==> config.mk <==
export PLATFORM = ihp-sg13g2
export DESIGN_NAME = sap_control_sequencer_flat
export DESIGN_NICKNAME = d
export VERILOG_FILES = /design/src/rtl/sap_ctrl_pkg.sv /design/src/rtl/sap_control_sequencer_if.sv /design/src/rtl/sap_ring_counter.sv /design/src/rtl/sap_control_sequencer.sv /design/src/flat_wrapper.sv
export SDC_FILE = /design/constraint.sdc
export NUM_CORES = 1
export LEC_CHECK = 0
export BUFFER_PORTS_ARGS = -buffer_cell sg13g2_buf_4
export CORE_AREA = 18 18 81 84
export DETAILED_ROUTE_END_ITERATION = 10
export DIE_AREA = 0 0 99 102
export PLACE_DENSITY = 0.33
export SYNTH_ARGS = -nofsm -noshare
export SYNTH_HDL_FRONTEND = slang
export SYNTH_SLANG_ARGS = --single-unit
==> constraint.sdc <==
create_clock -name clk -period 1.25 [get_ports clk]
set_clock_uncertainty 0.2 [all_clocks]
set_input_delay 0.0625 -clock clk [delete_from_list [all_inputs] [get_ports clk]]
set_output_delay 0.0625 -clock clk [all_outputs]
set_load 0.005 [all_outputs]
==> src/rtl/sap_ctrl_pkg.sv <==
// Shared constants for the SAP-1 control sequencer: control-bit positions,
// named control words, opcodes and the phase-state encoding.
package sap_ctrl_pkg;

    localparam int SAP_OPW = 4;
    localparam int SAP_CWW = 12;
    localparam int SAP_NT  = 6;

    // Control-word bit positions
    localparam int CP = 11;
    localparam int EP = 10;
    localparam int LM = 9;
    localparam int CE = 8;
    localparam int LI = 7;
    localparam int EI = 6;
    localparam int LA = 5;
    localparam int EA = 4;
    localparam int SU = 3;
    localparam int EU = 2;
    localparam int LB = 1;
    localparam int LO = 0;

    typedef logic [SAP_CWW-1:0] cw_t;

    localparam cw_t CW_NONE  = '0;
    localparam cw_t FETCH_T1 = cw_t'((1 << EP) | (1 << LM));             // 0x600
    localparam cw_t FETCH_T2 = cw_t'(1 << CP);                           // 0x800
    localparam cw_t FETCH_T3 = cw_t'((1 << CE) | (1 << LI));             // 0x180
    localparam cw_t MEM_T4   = cw_t'((1 << EI) | (1 << LM));             // 0x240
    localparam cw_t LDA_T5   = cw_t'((1 << CE) | (1 << LA));             // 0x120
    localparam cw_t ALU_T5   = cw_t'((1 << CE) | (1 << LB));             // 0x102
    localparam cw_t ADD_T6   = cw_t'((1 << LA) | (1 << EU));             // 0x024
    localparam cw_t SUB_T6   = cw_t'((1 << LA) | (1 << SU) | (1 << EU)); // 0x02C
    localparam cw_t OUT_T4   = cw_t'((1 << EA) | (1 << LO));             // 0x011

    localparam logic [SAP_OPW-1:0] OP_LDA = 4'h0;
    localparam logic [SAP_OPW-1:0] OP_ADD = 4'h1;
    localparam logic [SAP_OPW-1:0] OP_SUB = 4'h2;
    localparam logic [SAP_OPW-1:0] OP_OUT = 4'hE;
    localparam logic [SAP_OPW-1:0] OP_HLT = 4'hF;

    // Codes 8..15 are illegal and fall back to IDLE
    typedef enum logic [3:0] {
        ST_IDLE = 4'd0,
        ST_T1   = 4'd1,
        ST_T2   = 4'd2,
        ST_T3   = 4'd3,
        ST_T4   = 4'd4,
        ST_T5   = 4'd5,
        ST_T6   = 4'd6,
        ST_HALT = 4'd7
    } state_e;

endpackage

==> src/rtl/sap_control_sequencer_if.sv <==
// Run/opcode inputs and control/status outputs of the sequencer.
// master = the top level driving run/opcode; slave = the sequencer.
interface sap_control_sequencer_if #(
    parameter int OPW = 4,
    parameter int CWW = 12,
    parameter int NT  = 6
);
    logic           run;
    logic [OPW-1:0] opcode;
    logic [CWW-1:0] ctrl_word;
    logic [NT-1:0]  t_state;
    logic           instr_done;
    logic           halted;

    modport master (output run, opcode, input ctrl_word, t_state, instr_done, halted);
    modport slave  (input run, opcode, output ctrl_word, t_state, instr_done, halted);
endinterface

==> src/rtl/sap_ring_counter.sv <==
// T-state ring: IDLE -> T1..T6 ring, run-gated, with HLT diverting T4 to HALT.
module sap_ring_counter
    import sap_ctrl_pkg::*;
#(
    parameter int NT = 6
) (
    input  logic          clk,
    input  logic          reset_n,
    input  logic          run,
    input  logic          is_hlt,
    output state_e        state,
    output logic [NT-1:0] t_state
);

    state_e state_nx;

    // State register; reset aborts any instruction in flight
    always_ff @(posedge clk or negedge reset_n) begin
        if (!reset_n) state <= ST_IDLE;
        else          state <= state_nx;
    end

    // Next state: advance only on run, HALT is sticky, illegal codes recover to IDLE
    always_comb begin
        state_nx = state;
        case (state)
            ST_IDLE: if (run) state_nx = ST_T1;
            ST_T1:   if (run) state_nx = ST_T2;
            ST_T2:   if (run) state_nx = ST_T3;
            ST_T3:   if (run) state_nx = ST_T4;
            ST_T4:   if (run) state_nx = is_hlt ? ST_HALT : ST_T5;
            ST_T5:   if (run) state_nx = ST_T6;
            ST_T6:   if (run) state_nx = ST_T1;
            ST_HALT: state_nx = ST_HALT;
            default: state_nx = ST_IDLE;
        endcase
    end

    // One-hot phase; bit i marks T(i+1), all zero outside the ring
    for (genvar i = 0; i < NT; i++) begin : g_tst
        assign t_state[i] = (state == 4'(i + 1));
    end

endmodule

==> src/rtl/sap_control_sequencer.sv <==
// SAP-1 control sequencer: ring counter plus opcode/phase decode to the
// 12-bit control word. Stalling zeroes the word so nothing loads or counts.
module sap_control_sequencer
    import sap_ctrl_pkg::*;
#(
    parameter int OPW = 4,
    parameter int CWW = 12,
    parameter int NT  = 6
) (
    input  logic                    clk,
    input  logic                    reset_n,
    sap_control_sequencer_if.slave  bus
);

    state_e         state;
    logic [OPW-1:0] op;
    logic [CWW-1:0] cw;

    assign op = bus.opcode;

    sap_ring_counter #(.NT(NT)) u_ring (
        .clk     (clk),
        .reset_n (reset_n),
        .run     (bus.run),
        .is_hlt  (op == OP_HLT),
        .state   (state),
        .t_state (bus.t_state)
    );

    // Decode phase + opcode; undefined opcodes and HLT execute as all-zero words
    always_comb begin
        cw = CW_NONE;
        if (bus.run) begin
            case (state)
                ST_T1: cw = FETCH_T1;
                ST_T2: cw = FETCH_T2;
                ST_T3: cw = FETCH_T3;
                ST_T4: begin
                    case (op)
                        OP_LDA, OP_ADD, OP_SUB: cw = MEM_T4;
                        OP_OUT:                 cw = OUT_T4;
                        default:                cw = CW_NONE;
                    endcase
                end
                ST_T5: begin
                    case (op)
                        OP_LDA:         cw = LDA_T5;
                        OP_ADD, OP_SUB: cw = ALU_T5;
                        default:        cw = CW_NONE;
                    endcase
                end
                ST_T6: begin
                    case (op)
                        OP_ADD:  cw = ADD_T6;
                        OP_SUB:  cw = SUB_T6;
                        default: cw = CW_NONE;
                    endcase
                end
                default: cw = CW_NONE;
            endcase
        end
    end

    assign bus.ctrl_word  = cw;
    assign bus.instr_done = (state == ST_T6) && bus.run;
    assign bus.halted     = (state == ST_HALT);

endmodule

==> src/flat_wrapper.sv <==
// flat-port wrapper written by rule: the top's interface ports become plain ports
module sap_control_sequencer_flat import sap_ctrl_pkg::*;
#(
    parameter int OPW = 4,
    parameter int CWW = 12,
    parameter int NT  = 6
)
  (clk, reset_n, bus_run, bus_opcode, bus_ctrl_word, bus_t_state, bus_instr_done, bus_halted);
  sap_control_sequencer_if #(.OPW(OPW), .CWW(CWW), .NT(NT)) bus_i ();
  input  logic clk;
  input  logic reset_n;
  input wire logic [$bits(bus_i.run)-1:0] bus_run;
  input wire logic [$bits(bus_i.opcode)-1:0] bus_opcode;
  output wire logic [$bits(bus_i.ctrl_word)-1:0] bus_ctrl_word;
  output wire logic [$bits(bus_i.t_state)-1:0] bus_t_state;
  output wire logic [$bits(bus_i.instr_done)-1:0] bus_instr_done;
  output wire logic [$bits(bus_i.halted)-1:0] bus_halted;
  assign bus_i.run = bus_run;
  assign bus_i.opcode = bus_opcode;
  assign bus_ctrl_word = bus_i.ctrl_word;
  assign bus_t_state = bus_i.t_state;
  assign bus_instr_done = bus_i.instr_done;
  assign bus_halted = bus_i.halted;
  sap_control_sequencer #(.OPW(OPW), .CWW(CWW), .NT(NT)) u_core (.clk(clk), .reset_n(reset_n), .bus(bus_i));
endmodule
==> reports/summary.md, run 1 <==
### Routing
- wire length on Metal2: 1050 um
- routed length per instance: 23.3 um
- number of routed nets with antenna violations: 0
- total number of vias: 495
- top sig layer: Metal4
- Metal4 wire length: 10 um
- count of unresolved DRC violations after routing: 0
- drt via density: 5.27
- detailed-router iteration count before antenna repair: 4
- Metal3 wire length: 1130 um
- 1st-iter DRT viols: 22
- post-detailed-routing wire length: 2190 um

### Placement
- total of buffers placed on input and output ports: 26
- HPWL Detailed: 1880 um
- weighted congestion at the end of routability-driven global placement: 0.506

### STA
- aggregate negative setup slack: 0 ns
- Worst Max-Slew Pin Slew: 0.153 ns
- upper clock frequency limit: 0.853 GHz
- final slew viol count: 0
- number of failing hold endpoints at the final stage: 0
- final setup fails: 0
- final worst-path cycle share: 0.937
- max-fanout violation count: 0
- Max-slew headroom: 0.939
- crit path time final: 1.17 ns
- unrepaired setup endpoints after global routing: no

### Cells and area
- Post-layout nets: 102
- area growth from synthesis to layout: 67.4%
- fraction of layout cells with a size suffix above 1: 0.372
- core occupancy in the finished layout: 0.279
- diode insertion count for antenna repair: 0
- number of filler instances in the final layout: 290
- number of flip-flops under the largest register name: 3
- most flop-heavy register: u_core.u_ring.state
- biggest regs: u_core.u_ring.state x3

### Clock tree
- Clock Path Buffers: 2
- number of H-tree levels: 1
- clk slew on worst S/H paths: 0.03 ns
- latest clock arrival within the worst-skew pair: 0.14 ns
- post-CTS repair timing setup buffer count: 0
- CTS tree: built
- Root Buffer: buf_2
- CTS sink count: 3
- clock buffer count from CTS: 3

### Logic synthesis
- synthesized cell area: 668 um^2
- post-synth net total: 66
- cells taking the most area after synthesis: dfrbpq_1 22%, nor2_1 13%, nand2_1 11%, buf_8 7.1%, a21oi_1 5.4%
- Yosys top cell area share: 0.220
- Seq/Total Area, Yosys: 0.220
- Post-Syn Instances: 59
- average instance area after synthesis: 11.3 um^2
- register bit count reported by yosys: 3
- synth unique cells: 21
- cell type contributing the most total cell area after synthesis: dfrbpq_1
- number of synthesis warnings: 1

### Global route
- number of antenna violations at the first check in global routing: 0
- maximum number of pins on one net before global-route repair: 9
- overflow left after global routing: 0
- first-pass GRT wire length: 3500 um
- vias in the first global route: 569
- aggregate global-route resource usage: 0.0325

### Min path
- worst hold path startpoint: bus_opcode[2]
- Worst Hold Class: in2reg

### Setup path
- largest fanout on the critical path: 8
- Worst Path Buf+Inv: 1
- Worst setup EP type: output pin
- critical path data arrival time: 0.91 ns
- Crit path max-delay family: simple AND/OR/NAND/NOR gates
- type of the worst setup path: reg2out
- critical path launch point: u_core.u_ring.state[0]$_DFFE_PN0P_
- Crit path required time: 0.99 ns
- slowest stage cell on the critical path: dfrbpq_2
- critical path startpoint category: flip-flop
- CP Cell Sequence: nand2b_2 > or4_1 > nor2_1 > buf_4
- Reg2Reg Launch Point: u_core.u_ring.state[2]$_DFFE_PN0P_
- delay of the slowest cell on the worst path: 0.22 ns

### Floorplan
- Starting Density: 0.167
- tap cell count: 0
- die boundary width: 99 um
- num ports: 27
- standard-cell rows: 17
- area of the die: 0.0101 mm^2
- Std-Cell Core Area: 0.00401 mm^2
- die outline height: 102 um

### Run
- max_cap viols: 0

### Outcome
- outcome: completed

### Pwr
- ratio of total power to cell area: 704 mW/mm^2
- worst ir drop on vdd: 0.0116 V
- leakage: 187 nW

-- cell usage in the layout (no fill, tap or decap) --
cell type	count
nand2_1	10
nand3_1	2
or4_1	2
nand2b_1	4
nand2b_2	1
dfrbpq_1	2
o21ai_1	3
buf_2	4
nor2b_2	2
buf_4	26
dlygate4sd3_1	2
and4_1	1
a21oi_1	4
buf_1	5
nor4_2	1
nand4_1	1
xnor2_1	1
nor2b_1	2
inv_1	4
and2_1	1
dfrbpq_2	1
a22oi_1	1
nor3_1	2
nor2_1	12
-- worst register-to-register path, delay by kind of cell (launching register included) --
kind | cells | stage delay, ns
compound gates | 2 | 0.18
flops | 1 | 0.24
buf+inv | 1 | 0.13
simple gates | 1 | 0.13
-- layer usage --
layer | vias up | track usage
Metal2 | 227 | 0.0677
Metal5 | - | 0
Metal1 | 266 | -
Metal4 | 0 | 0
Metal3 | 2 | 0.0624
-- repair_timing --
| action | in CTS | in global routing |
|---|---|---|
| endpoints found under the hold margin | 6 | 0 |
| gates resized for setup | 1 | 3 |
| hold buffers | 2 | 0 |
| setup endpoints to repair | 2 | 3 |
-- per-stage QoR --
stage	total power [mW]	hold WS (ns)	std cells	instance area (um^2)	setup slack [ns]
finish	0.786	0.0352	94	1120	0.0783
global route	0.861	0.0692	94	1120	0.00659
CTS	0.786	0.0372	94	1110	0.0181
detailed placement	0.696	0.0484	88	1030	0.150
global placement	0.714	0.0499	88	1030	0.111
floorplan	0.503	-0.0405	59	668	0.299
-- cells by family after synthesis --
kind of cell	count (synthesis)	share of synthesized area
xor gates and xnor gates	1	0.0217
AOI/OAI and AO/OA	8	0.111
and+or+nand+nor	41	0.541
DFF	3	0.220
buffers and inverters	6	0.106
-- report_power, final --
group / switching [mW] / internal [mW] / total [mW]
Sequential: 0.0392 / 0.195 / 0.234
Clock: 0.0310 / 0.0492 / 0.0804
Combinational: 0.219 / 0.253 / 0.472
-- area by class of cell --
cell class	count	area, um^2	share of cell area
multi-input combinational	50	464	0.416
timing repair buffer	34	455	0.407
sequential	3	149	0.133
clock buffer	3	27.2	0.0244
inverter	3	16.3	0.0146
clock inverter	1	5.44	0.00487
-- cell usage after synthesis, drive strengths merged --
cell type,instances
or4,2
nor2,12
inv,3
a22oi,1
buf,3
dfrbpq,3
nor2b,4
xnor2,1
nor3,2
and2,1
a21oi,4
nor4,1
nand4,1
nand2,10
o21ai,3
and4,1
nand3,2
nand2b,5
-- final timing paths --
| path | to | slack, ns | depth (start not counted) |
|---|---|---|---|
| max in group asynchronous | u_core.u_ring.state[2]$_DFFE_PN0P_ | 0.54 | 2 |
| min in group asynchronous | u_core.u_ring.state[0]$_DFFE_PN0P_ | 0.29 | 2 |
| setup reg to reg | u_core.u_ring.state[1]$_DFFE_PN0P_ | 0.24 | 4 |
| hold reg to reg | u_core.u_ring.state[1]$_DFFE_PN0P_ | 0.21 | 3 |
| setup / recovery | bus_ctrl_word[2] | 0.08 | 4 |
| hold / removal | u_core.u_ring.state[1]$_DFFE_PN0P_ | 0.04 | 4 |
No activity file was read; power rests on OpenSTA's default activity.
==> run 2: changes to the inputs <==
CELL_PAD_IN_SITES_DETAIL_PLACEMENT = 0   (was default)
CELL_PAD_IN_SITES_GLOBAL_PLACEMENT = 1   (was default)
PLACE_DENSITY = 0.46   (was 0.33)
==> run 2 against run 1 <==
Compared with the run above:
- core utilization rose by 0.41 points
- flip-flop and latch count stayed put
- global-route usage shrank 0.15 points
- clock power about the same
- critical path depth is the same
- design area grew 1.5%
- combinational power shrank 3%
- power grew 1.2%
- final cell count is 2.1% higher
- largest cell class is now non-clock buffers
- maximum frequency fell by 0.48%
==> reports/summary.md, run 2 (same netlist as run 1, synthesis figures left out) <==
### Outcome
- outcome: completed

### Clock tree
- clock buffer count from CTS: 3, unchanged
- number of H-tree levels: 1, unchanged
- latest clock arrival within the worst-skew pair: 0.13 ns, about the same
- CTS tree: built
- clk slew on worst S/H paths: 0.03 ns, about the same
- Root Buffer: buf_2
- Clock Path Buffers: 2, unchanged
- CTS sink count: 3, unchanged

### Routing
- number of routed nets with antenna violations: 0, unchanged
- drt via density: 5.16, -2.1%
- routed length per instance: 22.9 um, -1.8%
- detailed-router iteration count before antenna repair: 4, unchanged
- 1st-iter DRT viols: 28, +27%
- post-detailed-routing wire length: 2200 um, +0.32%
- total number of vias: 495, unchanged
- count of unresolved DRC violations after routing: 0, unchanged

### Global route
- first-pass GRT wire length: 3430 um, -2.1%
- maximum number of pins on one net before global-route repair: 9, unchanged
- overflow left after global routing: 0, unchanged
- number of antenna violations at the first check in global routing: 0, unchanged
- aggregate global-route resource usage: 0.0311, -0.00146
- vias in the first global route: 540, -5.1%

### Setup path
- critical path startpoint category: flip-flop
- slowest stage cell on the critical path: dfrbpq_2
- largest fanout on the critical path: 8, unchanged
- Crit path max-delay family: simple AND/OR/NAND/NOR gates
- CP Cell Sequence: nand2b_2 > or4_1 > nor2_1 > buf_4
- Worst setup EP type: output pin
- Worst Path Buf+Inv: 1, unchanged
- type of the worst setup path: reg2out
- critical path data arrival time: 0.91 ns, about the same
- Crit path required time: 0.99 ns, about the same
- delay of the slowest cell on the worst path: 0.23 ns, about the same

### Cells and area
- Register Area: 152 um^2, +2.4%
- number of flip-flops under the largest register name: 3, unchanged
- Design Area, Final: 0.00113 mm^2, +1.5%
- most flop-heavy register: u_core.u_ring.state
- number of filler instances in the final layout: 300, +3.4%
- most common library cell in the layout ignoring fill and taps: buf_4
- area growth from synthesis to layout: 69.8%
- Post-layout nets: 104, +2.0%
- most frequent cells in the layout: 26 x buf_4, 12 x nor2_1, 10 x nand2_1, 8 x buf_1
- fraction of layout cells with a size suffix above 1: 0.375, +0.00266
- biggest regs: u_core.u_ring.state x3
- area occupied by multi-input gates: 464 um^2, unchanged
- diode insertion count for antenna repair: 0, unchanged
- fin cells: 96, +2.1%

### Placement
- placed inst area: 0.00103 mm^2, -0.70%
- cell count after placement: 87, -1.1%
- weighted congestion at the end of routability-driven global placement: 0.478, -5.4%
- total of buffers placed on input and output ports: 26, unchanged
- pre-CTS setup slack: 0.156 ns, +0.00572 ns
- HPWL Detailed: 1830 um, -2.6%

### Floorplan
- area of the die: 0.0101 mm^2, unchanged
- Starting Density: 0.167, unchanged
- die outline height: 102 um, unchanged
- tap cell count: 0, unchanged
- Std-Cell Core Area: 0.00401 mm^2, unchanged
- num ports: 27, unchanged
- die boundary width: 99 um, unchanged
- standard-cell rows: 17, unchanged

### STA
- aggregate negative setup slack: 0 ns, unchanged
- upper clock frequency limit: 0.849 GHz, -0.48%
- worst-case setup margin in the final layout: 0.0726 ns, -0.00568 ns
- final worst-path cycle share: 0.942, +0.00455
- final setup fails: 0, unchanged
- number of failing hold endpoints at the final stage: 0, unchanged
- Max-slew headroom: 0.938, about the same
- final slew viol count: 0, unchanged
- max-fanout violation count: 0, unchanged
- unrepaired setup endpoints after global routing: no
- Worst Max-Slew Pin Slew: 0.154 ns, +0.00157 ns
- crit path time final: 1.18 ns, +0.00568 ns

### Pwr
- total power: 796 uW, +1.2%
- ratio of total power to cell area: 702 mW/mm^2, -0.29%
- worst ir drop on vdd: 0.00502 V, -57%
- leakage: 184 nW, -1.8%

### Min path
- Worst Hold Class: in2reg

### Run
- max_cap viols: 0, unchanged

[run 2: cell types whose count changed in the layout (fill, tap and decap cells not counted), sizes merged]
| cell | previous run | this run |
|---|---|---|
| buf | 35 | 37 |
[run 2: per-layer routing]
| metal | vias up | GRT usage | wire length [um] |
|---|---|---|---|
| Metal5 | - | 0 | 0 |
| Metal4 | 0 | 0 | 1 |
| Metal3 | 2 | 0.0450 | 962 |
| Metal2 | 221 | 0.0832 | 1240 |
| Metal1 | 272 | - | - |
[run 2: area by class of cell]
class | count | share of cell area
repair buffers | 36 | 0.413
multi-input cells | 50 | 0.410
clock buffers | 3 | 0.0240
clock inverters | 1 | 0.00480
inverters | 3 | 0.0144
flip-flops and latches | 3 | 0.134
[run 2: timing repair]
item / in CTS / in global routing
resized for setup: 0 / 5
hold endpoints to repair: 6 / 0
setup buffers: 0 / 3
hold buffers: 2 / 0
endpoints found under the setup margin: 0 / 6
[run 2: worst paths after layout]
kind	slack (ns)	endpoint	start	depth (start not counted)
worst max-delay path	0.07	bus_ctrl_word[3]	u_core.u_ring.state[0]$_DFFE_PN0P_	4
worst min-delay path	0.04	u_core.u_ring.state[0]$_DFFE_PN0P_	bus_run	4
worst max register to register	0.26	u_core.u_ring.state[1]$_DFFE_PN0P_	u_core.u_ring.state[2]$_DFFE_PN0P_	4
worst min register to register	0.14	u_core.u_ring.state[2]$_DFFE_PN0P_	u_core.u_ring.state[2]$_DFFE_PN0P_	2
max in group asynchronous	0.54	u_core.u_ring.state[1]$_DFFE_PN0P_	reset_n	2
min in group asynchronous	0.29	u_core.u_ring.state[0]$_DFFE_PN0P_	reset_n	2
[run 2: through the flow]
step	hold slack, ns	util
global placement	0.0471	0.256
finish	0.0417	0.283
floorplan	-0.0405	-
CTS	0.0440	0.272
detailed placement	0.0464	0.256
global route	0.0575	0.283
[run 2: power breakdown]
group          internal, mW  switching (mW)  total, mW
registers             0.202          0.0581      0.260
clock network        0.0491          0.0309     0.0803
logic                 0.251           0.204      0.456
total                 0.502           0.293      0.796
[run 2: worst register-to-register path: cells and delay by family (launching register included)]
| family | cells | stage delay (ns) |
|---|---|---|
| and+or+nand+nor | 1 | 0.13 |
| AOI/OAI and AO/OA | 2 | 0.17 |
| DFF | 1 | 0.23 |
| buffers and inverters | 1 | 0.13 |
==> run 3: changes to the inputs <==
--- a/config.mk
+++ b/config.mk
@@ -14,2 +14,3 @@
 export PLACE_DENSITY = 0.46
+export SLEW_MARGIN = 30
 export SYNTH_ARGS = -nofsm -noshare
==> constraint.sdc (replaced) <==
create_clock -name clk -period 1.25 [get_ports clk]
set_clock_uncertainty 0.2 [all_clocks]
set_input_delay 0.25 -clock clk [delete_from_list [all_inputs] [get_ports clk]]
set_output_delay 0.25 -clock clk [all_outputs]
set_load 0.005 [all_outputs]
==> run 3 against run 2 <==
Compared with the run above:
- first-iteration DRC count up 11%
- clock power decreased by 0.7%
- sequential share of layout area fell by 2.1 points
- power increased by 21%
- the run now ends with negative setup slack unresolved
- sequential power down 8%
- largest power group unchanged
- clock-buffer cell count is the same
- largest cell class unchanged
==> reports/summary.md, run 3 (same netlist as run 1, synthesis figures left out) <==
### STA
- final slew viol count: 0, unchanged
- max-fanout violation count: 0, unchanged
- number of failing hold endpoints at the final stage: 0, unchanged
- upper clock frequency limit: 0.782 GHz, -7.9%
- worst-case setup margin in the final layout: -0.0283 ns, -0.101 ns
- crit path time final: 1.28 ns, +0.101 ns
- Worst Max-Slew Pin Slew: 0.148 ns, -0.00628 ns
- unrepaired setup endpoints after global routing: yes
- final setup fails: 6, +6
- final worst-path cycle share: 1.02, +0.0808
- Max-slew headroom: 0.941, +0.00251

### Outcome
- violations in the final reports: negative setup slack
- outcome: complete, but fails checks

### Placement
- pre-CTS setup slack: -0.0478 ns, -0.203 ns
- weighted congestion at the end of routability-driven global placement: 0.478, about the same
- total of buffers placed on input and output ports: 26, unchanged
- cell count after placement: 97, +11%
- HPWL Detailed: 1860 um, +1.3%

### Setup path
- critical path startpoint category: flip-flop
- cell depth of the worst flop-to-flop path: 8, +4
- worst reg-to-reg setup slack: 0.04 ns, -0.22 ns
- critical path data arrival time: 0.83 ns, -0.08 ns
- Worst setup EP type: output pin
- largest fanout on the critical path: 4, -4
- type of the worst setup path: reg2out
- r2r endpoint: u_core.u_ring.state[1]$_DFFE_PN0P_
- Crit path required time: 0.80 ns, -0.19 ns
- Reg2Reg Launch Point: u_core.u_ring.state[2]$_DFFE_PN0P_

### Global route
- aggregate global-route resource usage: 0.0320, +0.000939
- Metal4 Use GR: 0, unchanged
- Metal2 routing resource usage after global routing: 0.0813, -0.00188
- vias in the first global route: 586, +8.5%
- overflow left after global routing: 0, unchanged
- first-pass GRT wire length: 3590 um, +4.6%
- number of antenna violations at the first check in global routing: 0, unchanged
- Global Route Metal3 Usage: 0.0498, +0.00483
- maximum number of pins on one net before global-route repair: 8, -1
- busiest layer in global routing: Metal2

### Routing
- drt via density: 4.80, -6.9%
- total number of vias: 552, +12%
- routed length per instance: 20.0 um, -13%
- count of unresolved DRC violations after routing: 0, unchanged
- detailed-router iteration count before antenna repair: 4, unchanged
- number of routed nets with antenna violations: 0, unchanged
- 1st-iter DRT viols: 31, +11%
- post-detailed-routing wire length: 2300 um, +4.7%

### Clock tree
- CTS tree: built
- cts-stage hold buffer count: 0, -2
- Clock Path Buffers: 2, unchanged
- CTS sink count: 3, unchanged
- clock buffer count from CTS: 3, unchanged
- number of H-tree levels: 1, unchanged
- latest clock arrival within the worst-skew pair: 0.13 ns, about the same
- Root Buffer: buf_2
- clk slew on worst S/H paths: 0.03 ns, about the same

### Cells and area
- number of flip-flops under the largest register name: 3, unchanged
- biggest regs: u_core.u_ring.state x3
- area growth from synthesis to layout: 102%
- Post-layout nets: 123, +18%
- number of filler instances in the final layout: 294, -2.0%
- fin cells: 115, +20%
- most common library cell in the layout ignoring fill and taps: buf_4
- diode insertion count for antenna repair: 0, unchanged
- fraction of layout cells with a size suffix above 1: 0.470, +0.0946
- most flop-heavy register: u_core.u_ring.state
- most frequent cells in the layout: 25 x buf_4, 24 x buf_1, 8 x nand2_1, 7 x nor2_1, 7 x buf_2

### Floorplan
- Std-Cell Core Area: 0.00401 mm^2, unchanged
- Starting Density: 0.167, unchanged
- num ports: 27, unchanged
- tap cell count: 0, unchanged
- standard-cell rows: 17, unchanged
- area of the die: 0.0101 mm^2, unchanged
- die outline height: 102 um, unchanged
- die boundary width: 99 um, unchanged

### Pwr
- leakage: 172 nW, -6.5%
- worst ir drop on vdd: 0.00836 V, +66%
- ratio of total power to cell area: 712 mW/mm^2, +1.5%

### Run
- max_cap viols: 0, unchanged

### Min path
- Worst Hold Class: in2async

[run 3: cell types whose count changed in the layout (fill, tap and decap cells not counted), sizes merged]
cell / delta
buf: +21
dlygate4sd3: -2
[run 3: layout make-up]
class	instances	area, um^2	share of cell area
timing repair buffer	55	621	0.461
multi-input combinational	50	524	0.389
sequential	3	152	0.113
clock buffer	3	27.2	0.0202
inverter	3	16.3	0.0121
clock inverter	1	5.44	0.00404
[run 3: critical path: stages, from the launching register on]
cell and delay, ns:
dfrbpq_2 0.19, nand2b_2 0.12, buf_2 0.09, nor4_2 0.16, buf_4 0.14
[run 3: how the worst max path moves through the flow]
| stage | start | cells after the start | end |
|---|---|---|---|
| 2_1_floorplan | u_core.u_ring.state[1]$_DFFE_PN0P_ | 5 | bus_ctrl_word[4] |
| 3_3_place_gp | bus_opcode[2] | 5 | bus_ctrl_word[8] |
| 3_5_place_dp | bus_run | 5 | bus_ctrl_word[0] |
| 4_1_cts | u_core.u_ring.state[0]$_DFFE_PN0P_ | 4 | bus_ctrl_word[0] |
| 5_1_grt | u_core.u_ring.state[2]$_DFFE_PN0P_ | 4 | bus_ctrl_word[6] |
| 6_report | u_core.u_ring.state[0]$_DFFE_PN0P_ | 4 | bus_ctrl_word[0] |
[run 3: metal layers]
metal	wire length (um)	vias up
Metal1	-	310
Metal2	1260	240
Metal3	1040	2
Metal4	5	0
Metal5	0	-
[run 3: what timing repair did]
action                     CTS  global route
setup buffers                9             6
gates resized for setup     12            11
setup endpoints to repair   13            16
pin swaps                    2             4
[run 3: metrics by stage]
stage          hold slack (ns)  total power, mW  utilization  cell area [um^2]  TNS [ns]
6_report                0.0939            0.959        0.336              1350    -0.116
5_1_grt                 0.0844             1.04        0.336              1350    -0.768
4_1_cts                 0.0905            0.892        0.312              1250    -0.180
3_5_place_dp             0.215            0.721        0.276              1100    -0.142
3_3_place_gp             0.220            0.730        0.276              1100    -0.160
2_1_floorplan            0.147            0.503            -               668         0
[run 3: report_power, final]
| group | internal (mW) | switching [mW] |
|---|---|---|
| Sequential | 0.201 | 0.0392 |
| Clock | 0.0491 | 0.0304 |
| Combinational | 0.357 | 0.282 |
| Total | 0.607 | 0.352 |
